## config.mk

```make
export PLATFORM = asap7
export DESIGN_NAME = mac_act_buffer
export DESIGN_NICKNAME = d
export VERILOG_FILES = /design/src/rtl/mac_pkg.sv /design/src/rtl/sync_fifo_fwft.sv /design/src/rtl/mac_act_buffer.sv
export SDC_FILE = /design/constraint.sdc
export NUM_CORES = 1
export LEC_CHECK = 0
export ABC_AREA = 0
export BUFFER_PORTS_ARGS = -buffer_cell BUFx3_ASAP7_75t_R
export CELL_PAD_IN_SITES_DETAIL_PLACEMENT = 1
export CELL_PAD_IN_SITES_GLOBAL_PLACEMENT = 1
export CORE_ASPECT_RATIO = 0.75
export CORE_MARGIN = 3
export CORE_UTILIZATION = 51
export CORNER = BC
export DETAILED_ROUTE_END_ITERATION = 10
export PLACE_DENSITY_LB_ADDON = 0.1
export SYNTH_ARGS = -nofsm -noshare
export SYNTH_HDL_FRONTEND = slang
export SYNTH_SLANG_ARGS = --single-unit
```

## constraint.sdc

```tcl
# times in ps, capacitances in fF
create_clock -name clk -period 290 [get_ports clk]
set_input_delay 0 -clock clk [delete_from_list [all_inputs] [get_ports clk]]
set_output_delay 0 -clock clk [all_outputs]
set_load 2 [all_outputs]
```

## src/rtl/mac_pkg.sv

```systemverilog
// Q8.8 constants, types and the activation helper used by mac and its downstream stages.
package mac_pkg;

    localparam int          Q_FRAC_BITS = 8;
    localparam logic [15:0] Q_ONE       = 16'h0100;
    localparam logic [15:0] RELU6_MAX   = 16'h0600;

    typedef logic signed [15:0] q88_t;

    // Negative values go to zero; positive values above clamp_max are limited when clamping is on.
    function automatic q88_t relu_clamp(input q88_t x, input logic clamp_en, input logic [15:0] clamp_max);
        q88_t y;
        y = x;
        if (x[15])
            y = '0;
        else if (clamp_en && ($unsigned(x) > clamp_max))
            y = q88_t'(clamp_max);
        return y;
    endfunction

endpackage

```

## src/rtl/sync_fifo_fwft.sv

```systemverilog
// Generic synchronous first-word-fall-through FIFO with drop detection.
// Latency: a write is visible on rd_data the cycle after it is accepted.
// Backpressure: a write while full is accepted only together with a read; otherwise it is dropped and flagged.
module sync_fifo_fwft #(
    parameter int DEPTH = 8,
    parameter int WIDTH = 16
) (
    input  logic                       clk,
    input  logic                       reset,
    input  logic                       wr_vld,
    input  logic [WIDTH-1:0]           wr_dat,
    input  logic                       rd_rdy,
    output logic                       rd_vld,
    output logic [WIDTH-1:0]           rd_dat,
    output logic [$clog2(DEPTH+1)-1:0] count,
    output logic                       full,
    output logic                       empty,
    output logic                       drop
);

    localparam int PW = $clog2(DEPTH);
    localparam int CW = $clog2(DEPTH+1);

    logic [WIDTH-1:0] mem [DEPTH];
    logic [PW-1:0]    wr_ptr;
    logic [PW-1:0]    rd_ptr;
    logic             push;
    logic             pop;

    // Status comes only from the registered count, so no input reaches these outputs combinationally.
    assign full   = (count == CW'(DEPTH));
    assign empty  = (count == '0);
    assign rd_vld = !empty;
    assign rd_dat = empty ? '0 : mem[rd_ptr];

    assign pop  = rd_vld && rd_rdy;
    assign push = wr_vld && (!full || pop);
    assign drop = wr_vld && full && !pop;

    always_ff @(posedge clk) begin
        if (reset) begin
            wr_ptr <= '0;
            rd_ptr <= '0;
            count  <= '0;
        end else begin
            if (push)
                wr_ptr <= wr_ptr + PW'(1);
            if (pop)
                rd_ptr <= rd_ptr + PW'(1);
            if (push && !pop)
                count <= count + CW'(1);
            else if (pop && !push)
                count <= count - CW'(1);
        end
    end

    always_ff @(posedge clk) begin
        if (!reset && push)
            mem[wr_ptr] <= wr_dat;
    end

endmodule

```

## src/rtl/mac_act_buffer.sv

```systemverilog
// Applies ReLU/ReLU6 to each mac result and queues it for the next layer.
// Latency: one cycle from done to out_valid/out_data.
// Backpressure: holds up to DEPTH results; a done while full without a pop is dropped and sets sticky overflow.
module mac_act_buffer
    import mac_pkg::*;
#(
    parameter int          DEPTH     = 8,
    parameter bit          CLAMP_EN  = 1'b1,
    parameter logic [15:0] CLAMP_MAX = RELU6_MAX
) (
    input  logic                       clk,
    input  logic                       reset,
    input  logic                       done,
    input  logic [15:0]                mac_out,
    output logic [15:0]                out_data,
    output logic                       out_valid,
    input  logic                       out_ready,
    output logic [$clog2(DEPTH+1)-1:0] count,
    output logic                       full,
    output logic                       empty,
    output logic                       overflow
);

    q88_t act_dat;
    logic drop;

    assign act_dat = relu_clamp(q88_t'(mac_out), CLAMP_EN, CLAMP_MAX);

    sync_fifo_fwft #(
        .DEPTH (DEPTH),
        .WIDTH (16)
    ) u_fifo (
        .clk    (clk),
        .reset  (reset),
        .wr_vld (done),
        .wr_dat (act_dat),
        .rd_rdy (out_ready),
        .rd_vld (out_valid),
        .rd_dat (out_data),
        .count  (count),
        .full   (full),
        .empty  (empty),
        .drop   (drop)
    );

    always_ff @(posedge clk) begin
        if (reset)
            overflow <= 1'b0;
        else if (drop)
            overflow <= 1'b1;
    end

endmodule
```

==> results of run 1 <==
Yosys cell counts, types with 2 or more instances:
master,number
BUFx3_ASAP7_75t_R,12
OR3x1_ASAP7_75t_R,64
NOR3x1_ASAP7_75t_R,4
NAND2x1_ASAP7_75t_R,49
OR4x1_ASAP7_75t_R,4
AOI211x1_ASAP7_75t_R,3
AOI21x1_ASAP7_75t_R,13
BUFx2_ASAP7_75t_R,32
OR5x1_ASAP7_75t_R,2
BUFx6f_ASAP7_75t_R,5
OA21x2_ASAP7_75t_R,36
NOR2x1_ASAP7_75t_R,10
AND2x2_ASAP7_75t_R,10
OR2x2_ASAP7_75t_R,6
AO21x2_ASAP7_75t_R,9
INVx1_ASAP7_75t_R,79
AND4x1_ASAP7_75t_R,9
OAI21x1_ASAP7_75t_R,40
BUFx4f_ASAP7_75t_R,2
DFFHQNx1_ASAP7_75t_R,102
OA211x2_ASAP7_75t_R,45
AND3x1_ASAP7_75t_R,25
AO21x1_ASAP7_75t_R,41
logic make-up after synthesis:
group | Yosys count
other cells | 1
fa+ha+maj | 1
xor+xnor | 2
simple gates | 186
buf+inv | 132
flops | 102
compound gates | 192
cell usage in the layout (no fill, tap or decap), types with 2 or more instances in the layout:
cell type               n
OA211x2_ASAP7_75t_R    45
OR2x2_ASAP7_75t_R       6
AO21x2_ASAP7_75t_R      9
OR3x1_ASAP7_75t_R      64
BUFx4_ASAP7_75t_R       9
BUFx2_ASAP7_75t_R      41
INVx3_ASAP7_75t_R       4
AND3x1_ASAP7_75t_R     25
TIELOx1_ASAP7_75t_R     5
BUFx3_ASAP7_75t_R      47
AOI211x1_ASAP7_75t_R    3
AOI21x1_ASAP7_75t_R    13
OR5x1_ASAP7_75t_R       2
OA21x2_ASAP7_75t_R     36
AO21x1_ASAP7_75t_R     41
NOR3x1_ASAP7_75t_R      4
OR4x1_ASAP7_75t_R       4
INVx1_ASAP7_75t_R      79
DFFHQNx1_ASAP7_75t_R  101
NOR2x1_ASAP7_75t_R     10
AND2x2_ASAP7_75t_R     10
OAI21x1_ASAP7_75t_R    40
AND4x1_ASAP7_75t_R      9
NAND2x1_ASAP7_75t_R    49
final cells by class:
class                      instances  area, um^2  share of cell area (%)
multi-input combinational        381        38.4                    46.3
clock buffer                      11        1.22                    1.48
clock inverter                     5       0.394                   0.474
timing repair buffer              88        7.17                    8.64
inverter                          81        3.60                    4.34
tap                               76        2.22                    2.67
tie                                5       0.219                   0.263
sequential                       102        29.8                    35.8
metal layers:
metal  up-vias  share of wire [%]  global-route usage (%)
M5           4                3.1                    1.64
M6           0                  0                       0
M7           -                  0                       0
M3         245                 48                    12.2
M2        3150                 40                    14.2
M4          51                8.7                    2.41
M1        2190                  -                       -
metrics by stage:
| step | setup TNS, ps | worst slack [ps] | hold slack (ps) | area [um^2] | power [mW] |
|---|---|---|---|---|---|
| 3_5_place_dp | 0 | 64.8 | 15.8 | 78.5 | 1.17 |
| 5_1_grt | 0 | 4.48 | 4.33 | 83.0 | 1.50 |
| 2_1_floorplan | 0 | 80.5 | 8.68 | 76.3 | 1.07 |
| 4_1_cts | 0 | 39.8 | 2.58 | 83.0 | 1.46 |
| 3_3_place_gp | 0 | 67.3 | 15.5 | 78.5 | 1.16 |
| 6_report | -186 | -34.5 | 3.42 | 83.0 | 1.46 |
power by group:
part | leakage, nW | switching (mW) | internal, mW
Combinational | 36.8 | 0.242 | 0.238
Clock | 1.23 | 0.184 | 0.113
Sequential | 16.0 | 0.0587 | 0.629
Total | 54.0 | 0.485 | 0.979
flip-flops by register name, summed over array words and instances, names as in the netlist, named ones only:
| name | cells |
|---|---|
| u_fifo.rd_ptr | 3 |
| u_fifo.wr_ptr | 3 |
| u_fifo.mem | 88 |
| overflow | 1 |
| u_fifo.count | 4 |
critical path: stages (launching register included):
cell and delay, ps:
DFFHQNx2_ASAP7_75t_R 44, BUFx6f_ASAP7_75t_R 20, OA211x2_ASAP7_75t_R 82, OR3x1_ASAP7_75t_R 22
AND3x1_ASAP7_75t_R 13, BUFx3_ASAP7_75t_R 14
worst paths after layout:
| kind | start | endpoint | slack (ps) | cells after the start |
|---|---|---|---|---|
| worst max-delay path | flop | out_data[8] | -34 | 5 |
| worst min-delay path | mac_out[0] | u_fifo.mem[1][0]$_DFFE_PP_ | 3 | 5 |
| worst max register to register | u_fifo.count[2]$_SDFFE_PP0P_ | u_fifo.mem[6][0]$_DFFE_PP_ | 64 | 4 |
| worst min register to register | u_fifo.mem[7][10]$_DFFE_PP_ | u_fifo.mem[7][10]$_DFFE_PP_ | 35 | 1 |
what timing repair did:
item / CTS / global route
hold buffers: 40 / 0
gates resized for setup: 0 / 0
endpoints found under the hold margin: 93 / 0
==> results.txt, run 1 <==
----------------------------------------------------
[Logic synthesis]
  XOR/XNOR share of the synthesized area ... 0.421%
  Compound-gate portion of the synthesized area ... 27.5%
  Number of library cell types mapped by synthesis ... 37
  Synthesis Warnings ... 1
  Fraction of the mapped netlist area in adder cells ... 0.268%
  Portion of synthesized cell area occupied by the leading cell type ... 39.1%
  Sequential area share after synthesis ... 39.1%
  Synthesized area per cell ... 0.124 um^2
  Gate count of the mapped netlist ... 616
  Flip-flop cell with the highest count after synthesis ... DFFHQNx1_ASAP7_75t_R
  Simple-gate share of the synthesized area ... 22.2%
  Synthesized flop and latch total ... 102
  FFs w/ async S/R, synth ... 0%
  Post-synthesis instance area ... 76.2 um^2
  Largest cells by area after synthesis ... DFFHQNx1_ASAP7_75t_R 39%, OR3x1_ASAP7_75t_R 7.4%, OA211x2_ASAP7_75t_R 6.9%
  Yosys top cell by area ... DFFHQNx1_ASAP7_75t_R
  Largest family of logic cells by synthesized area ... compound AO/OA/AOI/OAI gates

[Global route]
  Wire length of the first global-routing pass ... 2760 um
  Largest net degree at the start of global routing ... 81
  Via count of the first global-routing pass ... 5364
  Total overflow reported by the global router ... 0
  GRT Resource Usage Total ... 6.28%

[Critical path]
  Largest fanout on the critical path ... 80
  Crit path kind ... flop to primary output
  Arrival time of the worst setup path ... 324 ps
  Data required, critical path ... 290 ps
  Type of destination of the critical path ... primary output
  Worst Setup Start Kind ... flop

[Detailed routing]
  First-iteration detailed-routing DRC count ... 111
  Remaining DRCs ... 0
  DR vias/cell ... 7.53
  Post-route M2 wirelength ... 702 um
  Wire length on M3 ... 840 um
  Total routed wirelength ... 1750 um
  First-pass iteration count of the detailed router ... 3
  M4 layer wire length in the routed design ... 152 um
  Post-DR wirelength/cell ... 2.34 um
  Vias ... 5640
  Post-detailed-route count of antenna-violating nets ... 0

[Floorplan]
  FP Rows ... 38
  X dimension of the die ... 20.1 um
  Boundary pin count ... 44
  Core region area ... 144 um^2
  Floorplan die height ... 16.6 um
  Starting density of the core ... 52.9%
  Area of the die ... 334 um^2

[STA]
  Max-slew headroom at the worst pin ... 15.4%
  Crit share post-route ... 112%
  Setup slack of the critical path after layout ... -34.5 ps
  Setup clock skew after layout ... 3.94 ps
  Setup violators final ... 8
  Highest clock rate ... 3080 MHz
  Unrepaired setup endpoints after global routing ... no
  Slew at the pin with the worst max-slew slack ... 271 ps
  Period minus WS final ... 324 ps
  Pins over their slew limit ... 0
  Number of hold violations in the final report ... 0

[Layout]
  Count of antenna diodes in the layout ... 0
  Area Overhead vs Synth ... 9.00%
  Count of non-filler cells in the finished layout ... 749
  Final #Nets ... 689
  Filler cell count ... 1053
  Share of layout cells above drive strength 1 ... 32.5%
  Final core area utilization ... 57.6%

[Run status]
  Outcome ... finished, violations left
  Failing checks ... setup timing

[Placement]
  Inst Count DP ... 693
  Number of input and output port buffers inserted ... 38
  DPL Wire Length ... 1220 um
  GP Congestion ... 0.529

[Flow run]
  Total of max-cap violations ... 0

[Clocking]
  Setup repair bufs after CTS ... 0
  CTS tree ... done
  Clock-pin slew on the worst setup and hold paths ... 23 ps
  CTS Root Cell ... BUFx4_ASAP7_75t_R
  H-tree depth ... 3
  Cts bufs inserted ... 9
  Clock latency of the later-clocked register in the worst-skew pair ... 50 ps
  Total clock sinks ... 102
  Maximum number of buffers from clock root to sink ... 2

[Min path]
  Class of the most critical hold timing path ... input port to flop

[Power]
  Static Leakage ... 54.0 nW
  Worst vdd rail ir drop ... 0.00424 V
  Areal power density over the cells ... 17600 mW/mm^2

----------------------------------------------------
Note: power is estimated with default switching activity, not from simulation.
==> inputs of run 2 (changes only) <==
- CORE_UTILIZATION: 51 -> 53
- CTS_BUF_LIST: unset -> BUFx8_ASAP7_75t_R
- RECOVER_POWER: unset -> 25
- SKIP_CTS_REPAIR_TIMING: unset -> 1
==> run 2 against run 1 <==
  * The run now ends clean
  * Cell count shrank 3.2%
  * Hold slack worse by 2.1 ps
  * Global-route usage down 0.27 points
  * Sequential power grew 0.7%
  * Via count decreased by 3.7%
  * Critical path depth stayed put
  * Combinational power shrank 4.2%
  * Clock power is 11% higher
  * Die area fell by 2.5%
  * Largest cell class unchanged
  * Largest power group unchanged
==> results.txt, run 2 (synthesis gave the netlist of run 1 again) <==
----------------------------------------------------
[STA]
  Final TNS setup ... 0 ps
  Setup violators final ... 0
  Pins over their slew limit ... 0
  Setup slack of the critical path after layout ... 17.7 ps
  Setup clock skew after layout ... 2.60 ps
  Slew at the pin with the worst max-slew slack ... 172 ps
  Max-slew headroom at the worst pin ... 46.3%
  Number of hold violations in the final report ... 0
  Highest clock rate ... 3670 MHz
  Unrepaired setup endpoints after global routing ... no
  Period minus WS final ... 272 ps
  Crit share post-route ... 93.9%

[Critical path]
  Data required, critical path ... 290 ps
  Largest fanout on the critical path ... 80
  Type of destination of the critical path ... primary output
  Worst Setup Start Kind ... flop
  Crit path kind ... flop to primary output
  Arrival time of the worst setup path ... 272 ps

[Clocking]
  Clock latency of the later-clocked register in the worst-skew pair ... 42 ps
  Cts bufs inserted ... 9
  Total clock sinks ... 102
  CTS Root Cell ... BUFx8_ASAP7_75t_R
  Maximum number of buffers from clock root to sink ... 2
  CTS tree ... done
  Clock-pin slew on the worst setup and hold paths ... 15 ps
  H-tree depth ... 3

[Min path]
  Class of the most critical hold timing path ... input port to flop

[Layout]
  Final core area utilization ... 59.4%
  Flip-flop count of the largest register after layout ... 88
  Count of antenna diodes in the layout ... 0
  Commonest non-fill, non-tap cell in the layout ... DFFHQNx1_ASAP7_75t_R
  Register with the most flip-flops ... u_fifo.mem
  Regs by FF count ... u_fifo.mem (88), u_fifo.count (4)
  Final #Nets ... 669
  Area Overhead vs Synth ... 7.24%
  Fin area ... 81.7 um^2
  Share of layout cells above drive strength 1 ... 30.1%
  Most used cells in the layout excluding fill and tap cells ... 101 x DFFHQNx1_ASAP7_75t_R, 80 x INVx1_ASAP7_75t_R, 64 x OR3x1_ASAP7_75t_R, 49 x NAND2x1_ASAP7_75t_R, 45 x OA211x2_ASAP7_75t_R

[Placement]
  DPL Wire Length ... 1200 um
  Post-place instance area ... 78.3 um^2
  GP Congestion ... 0.532
  Number of input and output port buffers inserted ... 38
  Worst setup slack before clock tree synthesis ... 60.8 ps

[Detailed routing]
  Total routed wirelength ... 1670 um
  Vias ... 5430
  Post-DR wirelength/cell ... 2.30 um
  DR vias/cell ... 7.49
  First-iteration detailed-routing DRC count ... 120
  First-pass iteration count of the detailed router ... 3
  Remaining DRCs ... 0
  Post-detailed-route count of antenna-violating nets ... 0

[Floorplan]
  FP Rows ... 37
  Area of the die ... 325 um^2
  X dimension of the die ... 19.8 um
  Core region area ... 138 um^2
  Floorplan die height ... 16.4 um
  Boundary pin count ... 44
  Starting density of the core ... 55.4%

[Power]
  Worst vdd rail ir drop ... 0.00445 V
  Total chip power ... 1.48 mW
  Static Leakage ... 53.0 nW
  Areal power density over the cells ... 18100 mW/mm^2

[Global route]
  Largest net degree at the start of global routing ... 81
  M4 global-route usage ... 2.28%
  Wire length of the first global-routing pass ... 2530 um
  Global routing M2 resource utilization ... 13.0%
  Via count of the first global-routing pass ... 5040
  GRT Resource Usage Total ... 6.01%
  Total overflow reported by the global router ... 0
  Layer with the highest usage after global routing ... M2
  M3 demand-to-capacity share in global routing ... 12.1%

[Run status]
  Outcome ... completed

[Flow run]
  Total of max-cap violations ... 0

----------------------------------------------------
## run 2: cell types whose count changed in the layout (fill, tap and decap cells not counted), sizes merged
cell and change:
BUF -22
## run 2: path summary, 6_finish.rpt
| kind | to | slack (ps) | depth (start not counted) | from |
|---|---|---|---|---|
| max | out_data[7] | 18 | 5 | flop |
| min | u_fifo.mem[4][0]$_DFFE_PP_ | 1 | 4 | mac_out[0] |
| max reg2reg | u_fifo.mem[6][7]$_DFFE_PP_ | 62 | 4 | u_fifo.count[2]$_SDFFE_PP0P_ |
| min reg2reg | u_fifo.mem[5][10]$_DFFE_PP_ | 35 | 1 | u_fifo.mem[5][10]$_DFFE_PP_ |
## run 2: stage by stage
| step | hold WS, ps | cells |
|---|---|---|
| final | 1.30 | 725 |
| after global routing | 1.23 | 725 |
| after detailed placement | 15.1 | 689 |
| after CTS | -32.1 | 703 |
| after floorplan | 8.68 | 620 |
| after global placement | 14.7 | 689 |
## run 2: layout make-up
| class | instances | area, um^2 |
|---|---|---|
| timing repair buffer | 68 | 5.58 |
| tie | 5 | 0.219 |
| multi-input combinational | 381 | 38.4 |
| tap | 74 | 2.16 |
| fill | 1034 | 55.9 |
| inverter | 81 | 3.60 |
| sequential | 102 | 29.8 |
| clock buffer | 9 | 1.57 |
| clock inverter | 5 | 0.350 |
## run 2: where the power goes
part / internal (mW) / switching [mW]
Sequential: 0.633 / 0.0596
Combinational: 0.223 / 0.236
Clock: 0.149 / 0.180
## run 2: per-layer routing
metal	up-vias	share of wire [%]	wire length (um)
M7	-	0	0
M3	223	50	839
M4	45	7.5	125
M5	2	3.4	57
M6	0	0	0
M1	2148	-	-
M2	3012	38	641
## run 2: critical path, cell delays in order, from the launching register on
cell and delay, ps:
DFFHQNx2_ASAP7_75t_R 43, BUFx6f_ASAP7_75t_R 22, OA211x2_ASAP7_75t_R 67, OR3x1_ASAP7_75t_R 22
AND3x1_ASAP7_75t_R 13, BUFx3_ASAP7_75t_R 14
==> inputs of run 3 (changes only) <==
==> constraint.sdc (replaced) <==
# times in ps, capacitances in fF
create_clock -name clk -period 290 [get_ports clk]
set_input_delay 0 -clock clk [delete_from_list [all_inputs] [get_ports clk]]
set_output_delay 0 -clock clk [all_outputs]
set_load 5 [all_outputs]
==> run 3 against run 2 <==
  * Clock-buffer cell count grew 3
  * Sequential share of layout area shrank 0.25 points
  * Critical path type unchanged
  * Final area rose by 0.70%
==> results.txt, run 3 (synthesis gave the netlist of run 1 again) <==
----------------------------------------------------
[Clocking]
  CTS tree ... done
  Total clock sinks ... 102
  Clock-pin slew on the worst setup and hold paths ... 14 ps
  H-tree depth ... 3
  CTS Root Cell ... BUFx8_ASAP7_75t_R
  Clock latency of the later-clocked register in the worst-skew pair ... 42 ps
  Maximum number of buffers from clock root to sink ... 2
  Cts bufs inserted ... 9

[Placement]
  DPL Wire Length ... 1240 um
  Number of input and output port buffers inserted ... 38
  Post-place instance area ... 78.4 um^2
  GP Congestion ... 0.533

[STA]
  Unrepaired setup endpoints after global routing ... no
  Highest clock rate ... 3750 MHz
  Setup clock skew after layout ... 2.28 ps
  Max-slew headroom at the worst pin ... 68.6%
  Final TNS setup ... 0 ps
  Slew at the pin with the worst max-slew slack ... 100 ps
  Pins over their slew limit ... 0
  Setup violators final ... 0
  Period minus WS final ... 266 ps
  Number of hold violations in the final report ... 0
  Crit share post-route ... 91.8%

[Critical path]
  Type of destination of the critical path ... primary output
  Worst Setup Start Kind ... flop
  List of cells traversed by the critical path ... INVx1, OA211x2, OR3x1, AND3x1, BUFx3
  Category of cells accounting for the largest share of critical-path delay ... buffers and inverters
  Standard cell with the maximum stage delay on the critical path ... DFFHQNx1_ASAP7_75t_R
  Critical path's largest stage delay ... 64 ps
  Largest fanout on the critical path ... 19
  Arrival time of the worst setup path ... 266 ps
  Buffering stage count on the worst path with inverters included ... 2
  Data required, critical path ... 290 ps
  Crit path kind ... flop to primary output
  Setup slack, reg-to-reg ... 64 ps

[Floorplan]
  Core region area ... 138 um^2
  Starting density of the core ... 55.4%
  Floorplan die height ... 16.4 um
  Boundary pin count ... 44
  FP Rows ... 37
  Area of the die ... 325 um^2
  X dimension of the die ... 19.8 um

[Detailed routing]
  M4 layer wire length in the routed design ... 127 um
  First-iteration detailed-routing DRC count ... 124
  Remaining DRCs ... 0
  Post-DR wirelength/cell ... 2.29 um
  Post-route M2 wirelength ... 632 um
  First-pass iteration count of the detailed router ... 4
  Vias ... 5373
  Post-detailed-route count of antenna-violating nets ... 0
  DR vias/cell ... 7.38
  Total routed wirelength ... 1670 um
  Wire length on M3 ... 844 um

[Flow run]
  Total of max-cap violations ... 0

[Power]
  Worst vdd rail ir drop ... 0.00407 V
  Areal power density over the cells ... 19000 mW/mm^2
  Static Leakage ... 53.6 nW

[Layout]
  Fin area ... 82.2 um^2
  Regs by FF count ... u_fifo.mem (88), u_fifo.count (4)
  Count of antenna diodes in the layout ... 0
  Area Overhead vs Synth ... 7.98%
  Final #Nets ... 670
  Most used cells in the layout excluding fill and tap cells ... 101 x DFFHQNx1_ASAP7_75t_R, 81 x INVx1_ASAP7_75t_R, 64 x OR3x1_ASAP7_75t_R, 49 x NAND2x1_ASAP7_75t_R, 45 x OA211x2_ASAP7_75t_R
  Final core area utilization ... 59.8%
  Register with the most flip-flops ... u_fifo.mem
  Flip-flop count of the largest register after layout ... 88
  Commonest non-fill, non-tap cell in the layout ... DFFHQNx1_ASAP7_75t_R
  Share of layout cells above drive strength 1 ... 30.3%

[Global route]
  Via count of the first global-routing pass ... 5107
  GRT Resource Usage Total ... 6.07%
  Total overflow reported by the global router ... 0
  Largest net degree at the start of global routing ... 43
  Wire length of the first global-routing pass ... 2590 um

[Run status]
  Outcome ... completed

[Min path]
  Class of the most critical hold timing path ... input port to flop

----------------------------------------------------
[run 3: worst paths after layout]
kind                                start                             to  cells after the start
max                                  flop                    out_data[6]                      5
max reg2reg  u_fifo.count[2]$_SDFFE_PP0P_     u_fifo.mem[6][1]$_DFFE_PP_                      4
min                                  done  u_fifo.wr_ptr[2]$_SDFFE_PP0P_                      4
min reg2reg    u_fifo.mem[3][2]$_DFFE_PP_     u_fifo.mem[3][2]$_DFFE_PP_                      1
[run 3: report_power, final]
part           switching (mW)  total, mW  internal, mW
Clock                   0.184      0.376         0.193
Sequential             0.0604      0.693         0.633
Combinational           0.271      0.490         0.219
Total                   0.515       1.56          1.04
[run 3: area by class of cell]
cell class	instances	area [um^2]
multi-input cells	381	38.4
tie cells	5	0.219
flip-flops and latches	102	29.8
fillers	1025	55.3
inverters	81	3.60
clock inverters	4	0.262
well taps	74	2.16
repair buffers	69	5.72
clock buffers	12	2.10
[run 3: stage by stage]
| step | setup slack, ps | power, mW | std cells | hold slack, ps |
|---|---|---|---|---|
| floorplan | 74.0 | 1.11 | 620 | 8.68 |
| global placement | 68.5 | 1.19 | 690 | 14.6 |
| detailed placement | 59.9 | 1.20 | 690 | 15.2 |
| CTS | 27.2 | 1.56 | 706 | -31.6 |
| global route | 13.5 | 1.61 | 728 | 0.947 |
| finish | 23.7 | 1.56 | 728 | 1.99 |
[run 3: routing by layer]
metal | vias up | GRT usage [%] | part of all wire [%]
M7 | - | 0 | 0
M6 | 0 | 0 | 0
M5 | 0 | 1.42 | 3.8
M4 | 45 | 2.30 | 7.6
M3 | 215 | 12.7 | 51
M2 | 2961 | 12.9 | 38
M1 | 2152 | - | -
[run 3: tightest hold or removal path, delay by kind of cell]
family	cells	cell delay, ps
AOI/OAI and AO/OA	1	7
buffers and inverters	2	25
and+or+nand+nor	1	23
